==> config.mk <==
export PLATFORM = asap7
export DESIGN_NAME = brc_seq
export DESIGN_NICKNAME = d
export VERILOG_FILES = /design/src/rtl/brc_pkg.sv /design/src/rtl/brc_chunk_cmp.sv /design/src/rtl/brc_seq.sv
export SDC_FILE = /design/constraint.sdc
export NUM_CORES = 1
export LEC_CHECK = 0
export BUFFER_PORTS_ARGS = -buffer_cell BUFx2_ASAP7_75t_R
export CAP_MARGIN = 20
export CORE_ASPECT_RATIO = 1.2
export CORE_MARGIN = 1
export CORE_UTILIZATION = 40
export CORNER = TC
export CTS_BUF_LIST = BUFx4_ASAP7_75t_R BUFx8_ASAP7_75t_R
export CTS_CLUSTER_DIAMETER = 20
export DETAILED_ROUTE_END_ITERATION = 6
export GPL_TIMING_DRIVEN = 0
export HOLD_SLACK_MARGIN = 10.0
export PLACE_DENSITY = 0.67
export SYNTH_ARGS = -nofsm -noshare
export SYNTH_HDL_FRONTEND = slang
export SYNTH_HIERARCHICAL = 1
export SYNTH_MINIMUM_KEEP_SIZE = 0
export SYNTH_SLANG_ARGS = --single-unit
==> constraint.sdc <==
# times in ps, capacitances in fF
create_clock -name clk -period 735 [get_ports clk]
set_input_delay 147 -clock clk [delete_from_list [all_inputs] [get_ports clk]]
set_output_delay 147 -clock clk [all_outputs]
set_load 2 [all_outputs]
==> src/rtl/brc_pkg.sv <==
// Shared types and decode helpers for the chunked branch comparator.
package brc_pkg;

   typedef enum logic [2:0] {
      BEQ  = 3'b000,
      BNE  = 3'b001,
      BLT  = 3'b100,
      BGE  = 3'b101,
      BLTU = 3'b110,
      BGEU = 3'b111
   } funct3_e;

   typedef enum logic [1:0] {
      IDLE,
      CMP,
      DONE
   } state_e;

   function automatic logic brc_illegal(input logic [2:0] f);
      return (f[2:1] == 2'b01);
   endfunction

   function automatic logic brc_taken(input logic [2:0] f, input logic lt, input logic eq);
      logic t;
      case (funct3_e'(f))
         BEQ:       t = eq;
         BNE:       t = !eq;
         BLT, BLTU: t = lt;
         BGE, BGEU: t = !lt;
         default:   t = 1'b0;
      endcase
      return t;
   endfunction

endpackage

==> src/rtl/brc_chunk_cmp.sv <==
// Combinational CHUNK-wide magnitude/equality compare with optional MSB flip
// so the top chunk of a signed operand orders correctly as unsigned.
module brc_chunk_cmp #(
   parameter int unsigned CHUNK = 8
) (
   input  logic [CHUNK-1:0] a_i,
   input  logic [CHUNK-1:0] b_i,
   input  logic             inv_msb_i,
   output logic             lt_o,
   output logic             eq_o
);

   logic [CHUNK-1:0] flip;
   logic [CHUNK-1:0] a_x;
   logic [CHUNK-1:0] b_x;

   always_comb begin
      flip            = '0;
      flip[CHUNK-1]   = inv_msb_i;
      a_x             = a_i ^ flip;
      b_x             = b_i ^ flip;
      lt_o            = (a_x < b_x);
      eq_o            = (a_i == b_i);
   end

endmodule

==> src/rtl/brc_seq.sv <==
// Multi-cycle RISC-V branch comparator: walks operands MSB chunk first and
// stops at the first differing chunk.
module brc_seq
   import brc_pkg::*;
#(
   parameter int unsigned XLEN  = 32,
   parameter int unsigned CHUNK = 8
) (
   input  logic            clk,
   input  logic            rst,
   input  logic            in_valid,
   output logic            in_ready,
   input  logic [XLEN-1:0] rs1_data,
   input  logic [XLEN-1:0] rs2_data,
   input  logic [2:0]      funct3,
   input  logic            flush,
   output logic            out_valid,
   input  logic            out_ready,
   output logic            br_less,
   output logic            br_equal,
   output logic            br_taken,
   output logic            br_illegal
);

   localparam int unsigned NCHUNK = XLEN / CHUNK;
   localparam int unsigned IDXW   = (NCHUNK > 1) ? $clog2(NCHUNK) : 1;
   localparam logic [IDXW-1:0] IDX_TOP = IDXW'(NCHUNK - 1);

   if ((XLEN % CHUNK) != 0 || CHUNK < 2) begin : g_param_chk
      $error("brc_seq: XLEN must be a multiple of CHUNK and CHUNK >= 2");
   end

   state_e            state_q, state_d;
   logic [XLEN-1:0]   rs1_q, rs1_d;
   logic [XLEN-1:0]   rs2_q, rs2_d;
   logic [2:0]        f3_q, f3_d;
   logic [IDXW-1:0]   idx_q, idx_d;
   logic              less_q, less_d;
   logic              equal_q, equal_d;
   logic              taken_q, taken_d;
   logic              illegal_q, illegal_d;

   logic [CHUNK-1:0]  a_chunk;
   logic [CHUNK-1:0]  b_chunk;
   logic              inv_msb;
   logic              chunk_lt;
   logic              chunk_eq;

   always_comb begin
      a_chunk = '0;
      b_chunk = '0;
      for (int unsigned i = 0; i < NCHUNK; i++) begin
         if (idx_q == IDXW'(i)) begin
            a_chunk = rs1_q[i*CHUNK +: CHUNK];
            b_chunk = rs2_q[i*CHUNK +: CHUNK];
         end
      end
      inv_msb = (idx_q == IDX_TOP) && !f3_q[1];
   end

   brc_chunk_cmp #(.CHUNK(CHUNK)) u_cmp (
      .a_i       (a_chunk),
      .b_i       (b_chunk),
      .inv_msb_i (inv_msb),
      .lt_o      (chunk_lt),
      .eq_o      (chunk_eq)
   );

   always_comb begin
      state_d   = state_q;
      rs1_d     = rs1_q;
      rs2_d     = rs2_q;
      f3_d      = f3_q;
      idx_d     = idx_q;
      less_d    = less_q;
      equal_d   = equal_q;
      taken_d   = taken_q;
      illegal_d = illegal_q;

      if (flush) begin
         state_d = IDLE;
      end else begin
         case (state_q)
            IDLE: begin
               if (in_valid) begin
                  rs1_d   = rs1_data;
                  rs2_d   = rs2_data;
                  f3_d    = funct3;
                  idx_d   = IDX_TOP;
                  state_d = CMP;
               end
            end
            CMP: begin
               if (!chunk_eq || idx_q == '0) begin
                  less_d    = chunk_eq ? 1'b0 : chunk_lt;
                  equal_d   = chunk_eq;
                  illegal_d = brc_illegal(f3_q);
                  taken_d   = !illegal_d && brc_taken(f3_q, less_d, equal_d);
                  state_d   = DONE;
               end else begin
                  idx_d = idx_q - IDXW'(1);
               end
            end
            DONE: begin
               if (out_ready) state_d = IDLE;
            end
            default: state_d = IDLE;
         endcase
      end
   end

   always_ff @(posedge clk or posedge rst) begin
      if (rst) begin
         state_q   <= IDLE;
         rs1_q     <= '0;
         rs2_q     <= '0;
         f3_q      <= '0;
         idx_q     <= '0;
         less_q    <= 1'b0;
         equal_q   <= 1'b0;
         taken_q   <= 1'b0;
         illegal_q <= 1'b0;
      end else begin
         state_q   <= state_d;
         rs1_q     <= rs1_d;
         rs2_q     <= rs2_d;
         f3_q      <= f3_d;
         idx_q     <= idx_d;
         less_q    <= less_d;
         equal_q   <= equal_d;
         taken_q   <= taken_d;
         illegal_q <= illegal_d;
      end
   end

   assign in_ready   = (state_q == IDLE);
   assign out_valid  = (state_q == DONE);
   assign br_less    = less_q;
   assign br_equal   = equal_q;
   assign br_taken   = taken_q;
   assign br_illegal = illegal_q;

endmodule

==> results of run 1 <==
[state kept, by name, indices dropped and copies added, names as in the netlist]
register,cells
br_taken,1
f3_q,3
rs1_q,32
idx_q,2
br_less,1
state_q,2
rs2_q,32
br_equal,1
br_illegal,1
[final cells by class]
type                            count  area [sq um]
Fill cell                         827         73.53
Tap cell                           98         2.858
Sequential cell                    75         28.43
Inverter                           41         1.852
Timing Repair Buffer               79         6.255
Tie cell                           75         3.281
Buffer                             25         3.368
Multi-Input combinational cell    267         26.65
Clock inverter                      4        0.2916
Clock buffer                       12         1.371
[cells by family (layout without fill, tap and decap cells)]
family                 after synthesis  count (layout)
buffers and inverters               66             161
flip-flops                          75              75
AO/OA/AOI/OAI                      136             136
XOR/XNOR                             7               7
AND/OR/NAND/NOR                    124             124
other                                1              75
[layout by cell type (no fill, tap or decap)]
cell,count
BUFx16f_ASAP7_75t_R,2
OAI22x1_ASAP7_75t_R,1
NOR2x1_ASAP7_75t_R,1
AO221x1_ASAP7_75t_R,2
AND2x2_ASAP7_75t_R,2
XNOR2x1_ASAP7_75t_R,2
OR5x1_ASAP7_75t_R,3
NAND2x1_ASAP7_75t_R,86
BUFx4f_ASAP7_75t_R,7
INVx2_ASAP7_75t_R,5
BUFx3_ASAP7_75t_R,2
AND4x1_ASAP7_75t_R,5
INVx3_ASAP7_75t_R,2
AOI21x1_ASAP7_75t_R,1
BUFx2_ASAP7_75t_R,86
TIEHIx1_ASAP7_75t_R,75
BUFx12f_ASAP7_75t_R,6
OA22x2_ASAP7_75t_R,2
XNOR2x2_ASAP7_75t_R,4
INVx4_ASAP7_75t_R,1
OA21x2_ASAP7_75t_R,72
INVx1_ASAP7_75t_R,37
AO21x1_ASAP7_75t_R,17
XOR2x2_ASAP7_75t_R,1
BUFx6f_ASAP7_75t_R,1
AND3x1_ASAP7_75t_R,5
AO22x1_ASAP7_75t_R,1
OR2x2_ASAP7_75t_R,16
OAI21x1_ASAP7_75t_R,18
OR3x1_ASAP7_75t_R,5
DFFASRHQNx1_ASAP7_75t_R,75
BUFx4_ASAP7_75t_R,10
OA211x2_ASAP7_75t_R,22
BUFx8_ASAP7_75t_R,2
OR4x1_ASAP7_75t_R,1
[power by group through the flow]
| stage | Combinational, mW | Clock (mW) | Sequential (mW) |
|---|---|---|---|
| after floorplan | 0.136 | 0 | 0.180 |
| after global placement | 0.157 | 0 | 0.183 |
| after CTS | 0.160 | 0.0786 | 0.180 |
| after detailed placement | 0.160 | 0 | 0.183 |
| final | 0.160 | 0.0780 | 0.179 |
| after global routing | 0.168 | 0.0826 | 0.182 |
[per-layer routing]
metal	up-vias	share of wire [%]	global-route usage, %
M7	-	0	0
M6	0	0	0
M5	0	5.1	3.175
M4	66	7.2	2.105
M3	211	50	15.39
M2	2271	38	16.63
M1	1610	-	-
[how the worst max path moves through the flow]
stage          endpoint  slack, ps  cells after the start
2_1_floorplan  br_taken        303                     14
3_3_place_gp   br_taken        267                     14
3_5_place_dp   br_taken        267                     14
4_1_cts        br_taken        265                     14
5_1_grt        br_taken        246                     14
6_report       br_taken        262                     14
[worst register-to-register path: stages, from the launching register on]
cell                     delay [ps]
DFFASRHQNx1_ASAP7_75t_R          57
BUFx3_ASAP7_75t_R                27
INVx1_ASAP7_75t_R                34
BUFx2_ASAP7_75t_R                42
OA211x2_ASAP7_75t_R              43
AO21x1_ASAP7_75t_R               31
XNOR2x1_ASAP7_75t_R              24
OA211x2_ASAP7_75t_R              43
NAND2x1_ASAP7_75t_R              15
AO221x1_ASAP7_75t_R              21
OA211x2_ASAP7_75t_R              30
INVx1_ASAP7_75t_R                13
AND3x1_ASAP7_75t_R               19
OR5x1_ASAP7_75t_R                45
OA22x2_ASAP7_75t_R               27
[stage by stage]
stage               worst slack, ps  utilization [%]  cell area [sq um]  hold slack (ps)
detailed placement            267.4            49.16              72.70            57.12
floorplan                     302.8                -              63.57            54.79
global placement              267.2            48.71              72.04            56.62
CTS                           264.9            50.28              74.36            56.28
finish                        261.7            50.28              74.36            55.47
global route                  246.4            50.28              74.36            58.06
==> run metrics, run 1 <==
global router's overall resource usage=7.618%; Post-synth top flop=DFFASRHQNx1_ASAP7_75t_R; Num Clock Sinks=75; remaining design rule violation count=0; fin crit share=64.39%; switching power as a share of total power=around a third; Synth warnings=33; count leader, synth=NAND2x1_ASAP7_75t_R; leading cell types by count after synthesis=NAND2x1_ASAP7_75t_R (86), DFFASRHQNx1_ASAP7_75t_R (75), OA21x2_ASAP7_75t_R (72), INVx1_ASAP7_75t_R (38), OA211x2_ASAP7_75t_R (22); fraction of layout cells with a size suffix above 1=42.04%; outcome=finished clean; flops & latches, synth=75; M4 routed WL=about 90 um; CTS resizes=0; insertion delay of the later-clocked pin in the worst-skew pair=64 ps; # diodes=0; number of buffers added for setup after CTS=0; fraction of synthesis flops using an asynchronous set or reset pin=100.0%; layout net count=645; vias per cell=6.151; ordered list of cells on the worst path=BUFx3 -> INVx1 -> BUFx2 -> OA211x2 -> AO21x1 -> XNOR2x1 -> OA211x2 -> NAND2x1 -> AO221x1 -> OA211x2 -> INVx1 -> AND3x1 -> OR5x1 -> OA22x2; max capacitance violation total=0; number of global-route vias before repair=4074; CTS H-Tree Depth=3; Total Power Consumption=0.4174 mW; Floorplan Core Area=roughly 150 sq um; initial core utilization=about two fifths; adder-cell share of the synthesized area=0%; slowest library cell on the worst path=DFFASRHQNx1_ASAP7_75t_R; maximum achievable frequency=2113 MHz; internal power contribution=about 0.28 mW; sequential fraction of the synthesis area=a little under half; hold path startpoint=br_illegal; library cell appearing most often on the critical path=OA211x2_ASAP7_75t_R; startpoint types=flip-flop; number of CTS-inserted buffers=9; Final Critical Period=473.3 ps; Pwr per Cell Area=5613 nW/um^2; hold_buf cts=0; largest net degree at the start of global routing=32; average detailed-routed wire length per instance=~1.8 um; Inst Count DP=between 600 and 700; RePlAce Congestion=0.5806; buffers plus inverters on the worst setup path=4; R2R Path Start=idx_q[1]; Sequential Power Share=between 40% and 50%; area share of the leading cell type in the synthesized netlist=47.12%; clk_skew=around 4.3 ps; worst setup path startpoint=idx_q[1]; M3 routed WL=620 um; Finished Layout Cells=676; R2R Path End=br_taken; DPL Wire Length=about 1000 um; worst hold path cell count=1; end of the worst hold path=br_illegal; fraction of the mapped netlist area in simple logic gates=18.27%; R2R Setup Slk=262 ps; CP max FO=10; Psw=roughly 0.14 mW; Worst EP required=just under 800 ps; Setup CP Type=reg -> reg; main combinational cell family by area after synthesis=compound AO/OA/AOI/OAI gates; Clk pin slew, worst setup/hold paths=around 24 ps; Avg Cell Area, Syn=0.1475 sq um; Bufs on Longest Clock Path=2; Area contributors post-synth=DFFASRHQNx1_ASAP7_75t_R (47%), NAND2x1_ASAP7_75t_R (12%), OA21x2_ASAP7_75t_R (12%); M2 WL=475 um; Compound-Gate Fraction of Synth Area=24.00%; number of core rows=just under 50; endpoints failing setup=0; post-synthesis cell type with the largest combined area=DFFASRHQNx1_ASAP7_75t_R; Congestion Overflow GR=0; Synth Cell Area=60.33 sq um; final routed wirelength across all metal layers=1.250 mm; HP Class=reg -> reg; via count=4158; Relative slew margins=73.85%; area added between synthesis and finish=23.25%; slew at the pin with the worst max-slew slack=about 84 ps; reported leakage power=52.52 nW; DRT iter0 DRCs=97; combinational share of power=38.3%; arrival time reported for the critical path endpoint=around 530 ps; R2R depth=14; # port buffers=between 70 and 80; CTS tree=built; endpoints failing hold=0; crit end category=flip-flop; clock root buffer=BUFx4_ASAP7_75t_R; IO Count=slightly below 80; part of the power in the clock network=around a fifth; Worst path top cell family by delay=compound AO/OA/AOI/OAI gates; Post-Synthesis Cells=a little over 400; Die Y-Extent=15.45 um; library cells used by synthesis=30; number of nets still failing antenna checks after routing=0; number of iterations in the first detailed-routing pass=4; peak supply drop=0.002104 V; wire length of the first global-routing pass=1.982 mm; setup repair after global routing missed its margin=false; xor/xnor share of the synthesized area=1.909%; critical path's largest stage delay=57 ps; final sum of negative setup slack=0 ps; die outline area=204.2 sq um; DIE WIDTH=around 13 um; Slew Limit Fails=0
Power figures use the tool's default switching activity.
==> run 2: changes to the inputs <==
Clock period 735 ps to 480 ps, I/O delays scaled along.
==> run 2 against run 1 <==
Compared with the run above: clock skew is essentially flat; total power grew 53%; clock power rose by 53%; via count stayed put; critical path type unchanged; final cell count is the same; clock-buffer cell count did not move; sequential cell count did not move; worst hold slack got worse by 9.1 ps.
==> run metrics, run 2 (synthesis gave the netlist of run 1 again) <==
DIE WIDTH=between 10 and 15 um; arrival time reported for the critical path endpoint=~520 ps; reported leakage power=52.57 nW; M2 WL=475 um; max capacitance violation total=0; initial core utilization=40.80%; remaining design rule violation count=0; R2R Path End=br_taken; layout net count=approximately 650; library cell appearing most often on the critical path=OA211x2_ASAP7_75t_R; wire length of the first global-routing pass=1.982 mm; die outline area=around 200 sq um; # port buffers=77; M3 routed WL=620 um; CTS H-Tree Depth=3; fraction of layout cells with a size suffix above 1=42.21%; area added between synthesis and finish=23.27%; R2R Path Start=idx_q[1]; peak supply drop=approximately 0.0032 V; final routed wirelength across all metal layers=1.250 mm; M4 routed WL=about 90 um; Worst EP required=539 ps; CP max FO=10; number of CTS-inserted buffers=9; ordered list of cells on the worst path=BUFx3 -> INVx2 -> BUFx2 -> OA211x2 -> AO21x1 -> XNOR2x1 -> OA211x2 -> NAND2x1 -> AO221x1 -> OA211x2 -> INVx1 -> AND3x1 -> OR5x1 -> OA22x2; # diodes=0; maximum achievable frequency=2184 MHz; Clk pin slew, worst setup/hold paths=roughly 23 ps; setup repair after global routing missed its margin=false; Inst Count DP=660; DRT iter0 DRCs=97; biggest registers after layout=rs1_q: 32 flops, rs2_q: 32 flops, f3_q: 3 flops; number of iterations in the first detailed-routing pass=4; DPL Wire Length=986.3 um; endpoints failing setup=0; insertion delay of the later-clocked pin in the worst-skew pair=approximately 64 ps; Die Y-Extent=15.45 um; Num Clock Sinks=between 70 and 80; Finished Layout Cells=676; highest-count cells in the layout ignoring fill and taps=BUFx2_ASAP7_75t_R (86), NAND2x1_ASAP7_75t_R (86), DFFASRHQNx1_ASAP7_75t_R (75), TIEHIx1_ASAP7_75t_R (75), OA21x2_ASAP7_75t_R (72); slew at the pin with the worst max-slew slack=approximately 84 ps; number of global-route vias before repair=4074; vias per cell=6.151; Relative slew margins=73.85%; critical path's largest stage delay=57 ps; clk_skew=4.307 ps; fin crit share=95.40%; via count=4158; filler cell count in the final layout=828; Final Critical Period=457.9 ps; HP Class=in -> async; RePlAce Congestion=0.5806; Setup CP Type=reg -> reg; Pwr per Cell Area=8594 nW/um^2; outcome=finished clean; Slew Limit Fails=0; largest net degree at the start of global routing=32; clock root buffer=BUFx4_ASAP7_75t_R; crit end category=flip-flop; slowest library cell on the worst path=DFFASRHQNx1_ASAP7_75t_R; R2R Setup Slk=22 ps; global router's overall resource usage=7.618%; Worst path top cell family by delay=compound AO/OA/AOI/OAI gates; final sum of negative setup slack=0 ps; R2R depth=14; Floorplan Core Area=~150 sq um; endpoints failing hold=0; Congestion Overflow GR=0; number of nets still failing antenna checks after routing=0; IO Count=78; hold_buf cts=0; average detailed-routed wire length per instance=1.849 um; buffers plus inverters on the worst setup path=4; Bufs on Longest Clock Path=2; startpoint types=flip-flop; number of core rows=49; CTS tree=built
==> run 2: repair_timing <==
action,CTS,global route
endpoints found under the setup margin,0,2
hold endpoints to repair,0,0
setup buffers,0,0
gates resized for setup,0,1
==> run 2: stage by stage <==
stage | hold WS (ps) | worst slack (ps) | cell area [sq um] | power (mW) | utilization, %
after detailed placement | 57.12 | 12.43 | 72.70 | 0.5249 | 49.16
after CTS | 45.25 | 9.945 | 74.36 | 0.6410 | 50.28
after floorplan | 54.79 | 47.80 | 63.57 | 0.4838 | -
after global placement | 56.62 | 12.18 | 72.04 | 0.5208 | 48.71
after global routing | 44.70 | 7.086 | 74.37 | 0.6611 | 50.29
final | 46.36 | 22.10 | 74.37 | 0.6391 | 50.29
==> run 2: final cells by class <==
class	count	area, sq um	area share [%]
tap	98	2.858	3.842
multi-input combinational	267	26.65	35.84
clock inverter	4	0.2916	0.3921
sequential	75	28.43	38.23
inverter	41	1.866	2.509
buffer	25	3.368	4.529
tie	75	3.281	4.411
clock buffer	12	1.371	1.843
timing repair buffer	79	6.255	8.410
==> run 2: worst reg2reg max path: stages (launching register included) <==
cell	delay [ps]
DFFASRHQNx1_ASAP7_75t_R	57
BUFx3_ASAP7_75t_R	28
INVx2_ASAP7_75t_R	24
BUFx2_ASAP7_75t_R	36
OA211x2_ASAP7_75t_R	42
AO21x1_ASAP7_75t_R	31
XNOR2x1_ASAP7_75t_R	24
OA211x2_ASAP7_75t_R	43
NAND2x1_ASAP7_75t_R	15
AO221x1_ASAP7_75t_R	21
OA211x2_ASAP7_75t_R	30
INVx1_ASAP7_75t_R	13
AND3x1_ASAP7_75t_R	19
OR5x1_ASAP7_75t_R	45
OA22x2_ASAP7_75t_R	27
==> run 2: worst max-delay path by stage <==
stage | from | to | slack [ps] | cells past startpoint
2_1_floorplan | idx_q[1] | br_taken | 48 | 14
3_3_place_gp | idx_q[1] | br_taken | 12 | 14
3_5_place_dp | idx_q[1] | br_taken | 12 | 14
4_1_cts | idx_q[1] | br_taken | 10 | 14
5_1_grt | idx_q[1] | br_taken | 7 | 14
6_report | idx_q[1] | br_taken | 22 | 14
==> run 2: metal layers <==
| layer | GRT usage, % | part of all wire [%] | up-vias |
|---|---|---|---|
| M5 | 3.175 | 5.1 | 0 |
| M3 | 15.39 | 50 | 211 |
| M1 | - | - | 1610 |
| M2 | 16.63 | 38 | 2271 |
| M4 | 2.105 | 7.2 | 66 |
| M7 | 0 | 0 | - |
| M6 | 0 | 0 | 0 |
==> run 2: report_power, final <==
group	total [mW]	switching, mW	internal, mW
logic	0.245	0.103	0.142
clock network	0.119	0.0651	0.0544
registers	0.275	0.0386	0.236
total	0.639	0.207	0.432
==> run 3: changes to the inputs <==
Settings changed: PLACE_DENSITY 0.67 to 0.66, SYNTH_HIERARCHICAL 1 to not set, SYNTH_MINIMUM_KEEP_SIZE 0 to not set.
==> run 3 against run 2 <==
Compared with the run above: via count increased by 3.8%; first-iteration DRC count increased by 2.1%; sequential share of layout area decreased by 0.75 points; synthesized cell count decreased by 2.0%; area after synthesis increased by 2.4%; utilization decreased by 0.50 points; combinational power increased by 24%; sequential cell count unchanged.
==> run metrics, run 3 <==
M2 WL=487 um; adder-cell share of the synthesized area=less than 1%; DPL Wire Length=1.067 mm; startpoint types=flip-flop; flops & latches, synth=between 70 and 80; insertion delay of the later-clocked pin in the worst-skew pair=63 ps; Synth Cell Area=roughly 62 sq um; reported leakage power=51.46 nW; Compound-Gate Fraction of Synth Area=31.77%; Inst Count DP=between 600 and 700; number of iterations in the first detailed-routing pass=4; main combinational cell family by area after synthesis=compound AO/OA/AOI/OAI gates; number of nets still failing antenna checks after routing=0; Area contributors post-synth=DFFASRHQNx1_ASAP7_75t_R (46%), OA21x2_ASAP7_75t_R (10%), NAND2x1_ASAP7_75t_R (8.8%); number of global-route vias before repair=around 4300; setup repair after global routing missed its margin=false; fraction of synthesis flops using an asynchronous set or reset pin=100.0%; final sum of negative setup slack=0 ps; crit end category=flip-flop; CTS resizes=0; most frequent standard cell in the layout excluding fill and tap cells=BUFx2_ASAP7_75t_R; library cells used by synthesis=33; arrival time reported for the critical path endpoint=just under 500 ps; CP max FO=10; DIE WIDTH=13.34 um; outcome=finished clean; Slew Limit Fails=0; Worst EP required=527 ps; Bufs on Longest Clock Path=2; sequential fraction of the synthesis area=between 40% and 50%; post-synthesis cell type with the largest combined area=DFFASRHQNx1_ASAP7_75t_R; worst hold path cell count=2; Floorplan Core Area=between 150 and 200 sq um; highest-count cells in the layout ignoring fill and taps=BUFx2_ASAP7_75t_R (99), DFFASRHQNx1_ASAP7_75t_R (75), TIEHIx1_ASAP7_75t_R (75); HP Class=in -> reg; average detailed-routed wire length per instance=2.028 um; count leader, synth=DFFASRHQNx1_ASAP7_75t_R; fin crit share=between 90% and 100%; initial core utilization=around 41%; DRT iter0 DRCs=99; # port buffers=77; number of core rows=50; M4 routed WL=between 90 and 100 um; Finished Layout Cells=670; clock root buffer=BUFx4_ASAP7_75t_R; maximum achievable frequency=2234 MHz; Post-synth top flop=DFFASRHQNx1_ASAP7_75t_R; Num Clock Sinks=75; endpoints failing hold=0; CTS H-Tree Depth=3; IO Count=78; vias per cell=between 6 and 7; Die Y-Extent=15.61 um; via count=4315; xor/xnor share of the synthesized area=0.2596%; clk_skew=4.115 ps; CTS tree=built; Avg Cell Area, Syn=0.1541 sq um; area added between synthesis and finish=22.80%; endpoints failing setup=0; wire length of the first global-routing pass=2.156 mm; largest net degree at the start of global routing=33; Post-Synthesis Cells=401; Setup CP Type=reg -> reg; final routed wirelength across all metal layers=approximately 1.4 mm; RePlAce Congestion=0.5882; total cell area at the placement stage=74.20 sq um; Pwr per Cell Area=9396 nW/um^2; Relative slew margins=75.48%; fraction of layout cells with a size suffix above 1=44.91%; number of CTS-inserted buffers=9; leading cell types by count after synthesis=DFFASRHQNx1_ASAP7_75t_R (75), NAND2x1_ASAP7_75t_R (62), OA21x2_ASAP7_75t_R (61), INVx1_ASAP7_75t_R (30), OA211x2_ASAP7_75t_R (26); max capacitance violation total=0; biggest registers after layout=rs1_q: 32 flops, rs2_q: 32 flops, f3_q: 3 flops; R2R depth=9; M3 routed WL=711 um; number of buffers added for setup after CTS=0; area share of the leading cell type in the synthesized netlist=between 40% and 50%; global router's overall resource usage=between 8 and 9%; Final Critical Period=447.7 ps; layout net count=around 640; Congestion Overflow GR=0; Synth warnings=1; slew at the pin with the worst max-slew slack=78.45 ps; # diodes=0; fraction of the mapped netlist area in simple logic gates=15.53%; Clk pin slew, worst setup/hold paths=24 ps; hold_buf cts=0; worst hold slack across all endpoints=38.82 ps; peak supply drop=0.003281 V; design area=75.86 sq um; die outline area=approximately 210 sq um; remaining design rule violation count=0
## run 3: cell count changes in the layout (fill, tap and decap cells not counted), sizes merged, moves of 11 or more
cell / change
AOI21: +11
OAI21: -14
OR2: -14
NOR2: +12
AO211: +19
NAND2: -24
OA21: -11
AND2: +16
## run 3: kinds of logic (layout without fill, tap and decap cells)
logic type	Yosys count	count (layout)
AOI/OAI and AO/OA	157	157
DFF	75	75
buffers and inverters	58	153
adders and majority gates	2	2
xor gates and xnor gates	1	1
and+or+nand+nor	107	107
other	1	75
## run 3: area by class of cell
type                            count  area (sq um)
Sequential cell                    75         28.43
Tie cell                           75         3.281
Tap cell                          100         2.916
Buffer                             27         2.274
Clock inverter                      4        0.2916
Inverter                           31         1.400
Fill cell                         812         76.50
Multi-Input combinational cell    267         29.64
Clock buffer                       12         1.371
Timing Repair Buffer               79         6.255
## run 3: per-layer routing
layer,up-vias,share of wire (%),GRT usage (%)
M1,1634,-,-
M2,2408,36,16.96
M3,214,52,17.73
M4,59,7.1,2.499
M5,0,4.6,2.930
M6,0,0,0
M7,-,0,0
## run 3: worst paths after layout
kind / from / to / slack [ps]
max: idx_q[0] / br_taken / 32
min: flush / state_q[1] / 39
min reg2reg: br_illegal / br_illegal / 57
max in group asynchronous: rst / rs1_q[27] / 361
min in group asynchronous: rst / rs1_q[2] / 43
max reg2reg: idx_q[0] / br_taken / 32
## run 3: per-stage QoR
step | setup WS (ps) | utilization [%] | power [mW]
4_1_cts | 33.15 | 49.79 | 0.7139
2_1_floorplan | 78.65 | - | 0.5471
3_5_place_dp | 39.48 | 48.70 | 0.5978
6_report | 32.28 | 49.79 | 0.7128
5_1_grt | 14.84 | 49.79 | 0.7355
3_3_place_gp | 40.86 | 48.27 | 0.5930
## run 3: critical path, cell delays in order (launching register included)
cell and delay, ps:
DFFASRHQNx1_ASAP7_75t_R 69, INVx1_ASAP7_75t_R 42, BUFx2_ASAP7_75t_R 49, AO211x2_ASAP7_75t_R 35
AOI211x1_ASAP7_75t_R 17, OR5x1_ASAP7_75t_R 56, OR4x2_ASAP7_75t_R 60, OAI21x1_ASAP7_75t_R 43
AO21x1_ASAP7_75t_R 29, OA31x2_ASAP7_75t_R 26
## run 3: report_power, final
group / leakage (nW) / internal [mW] / switching (mW)
Clock: 1.98 / 0.0544 / 0.0652
Combinational: 35.4 / 0.160 / 0.143
Sequential: 14.1 / 0.251 / 0.0399
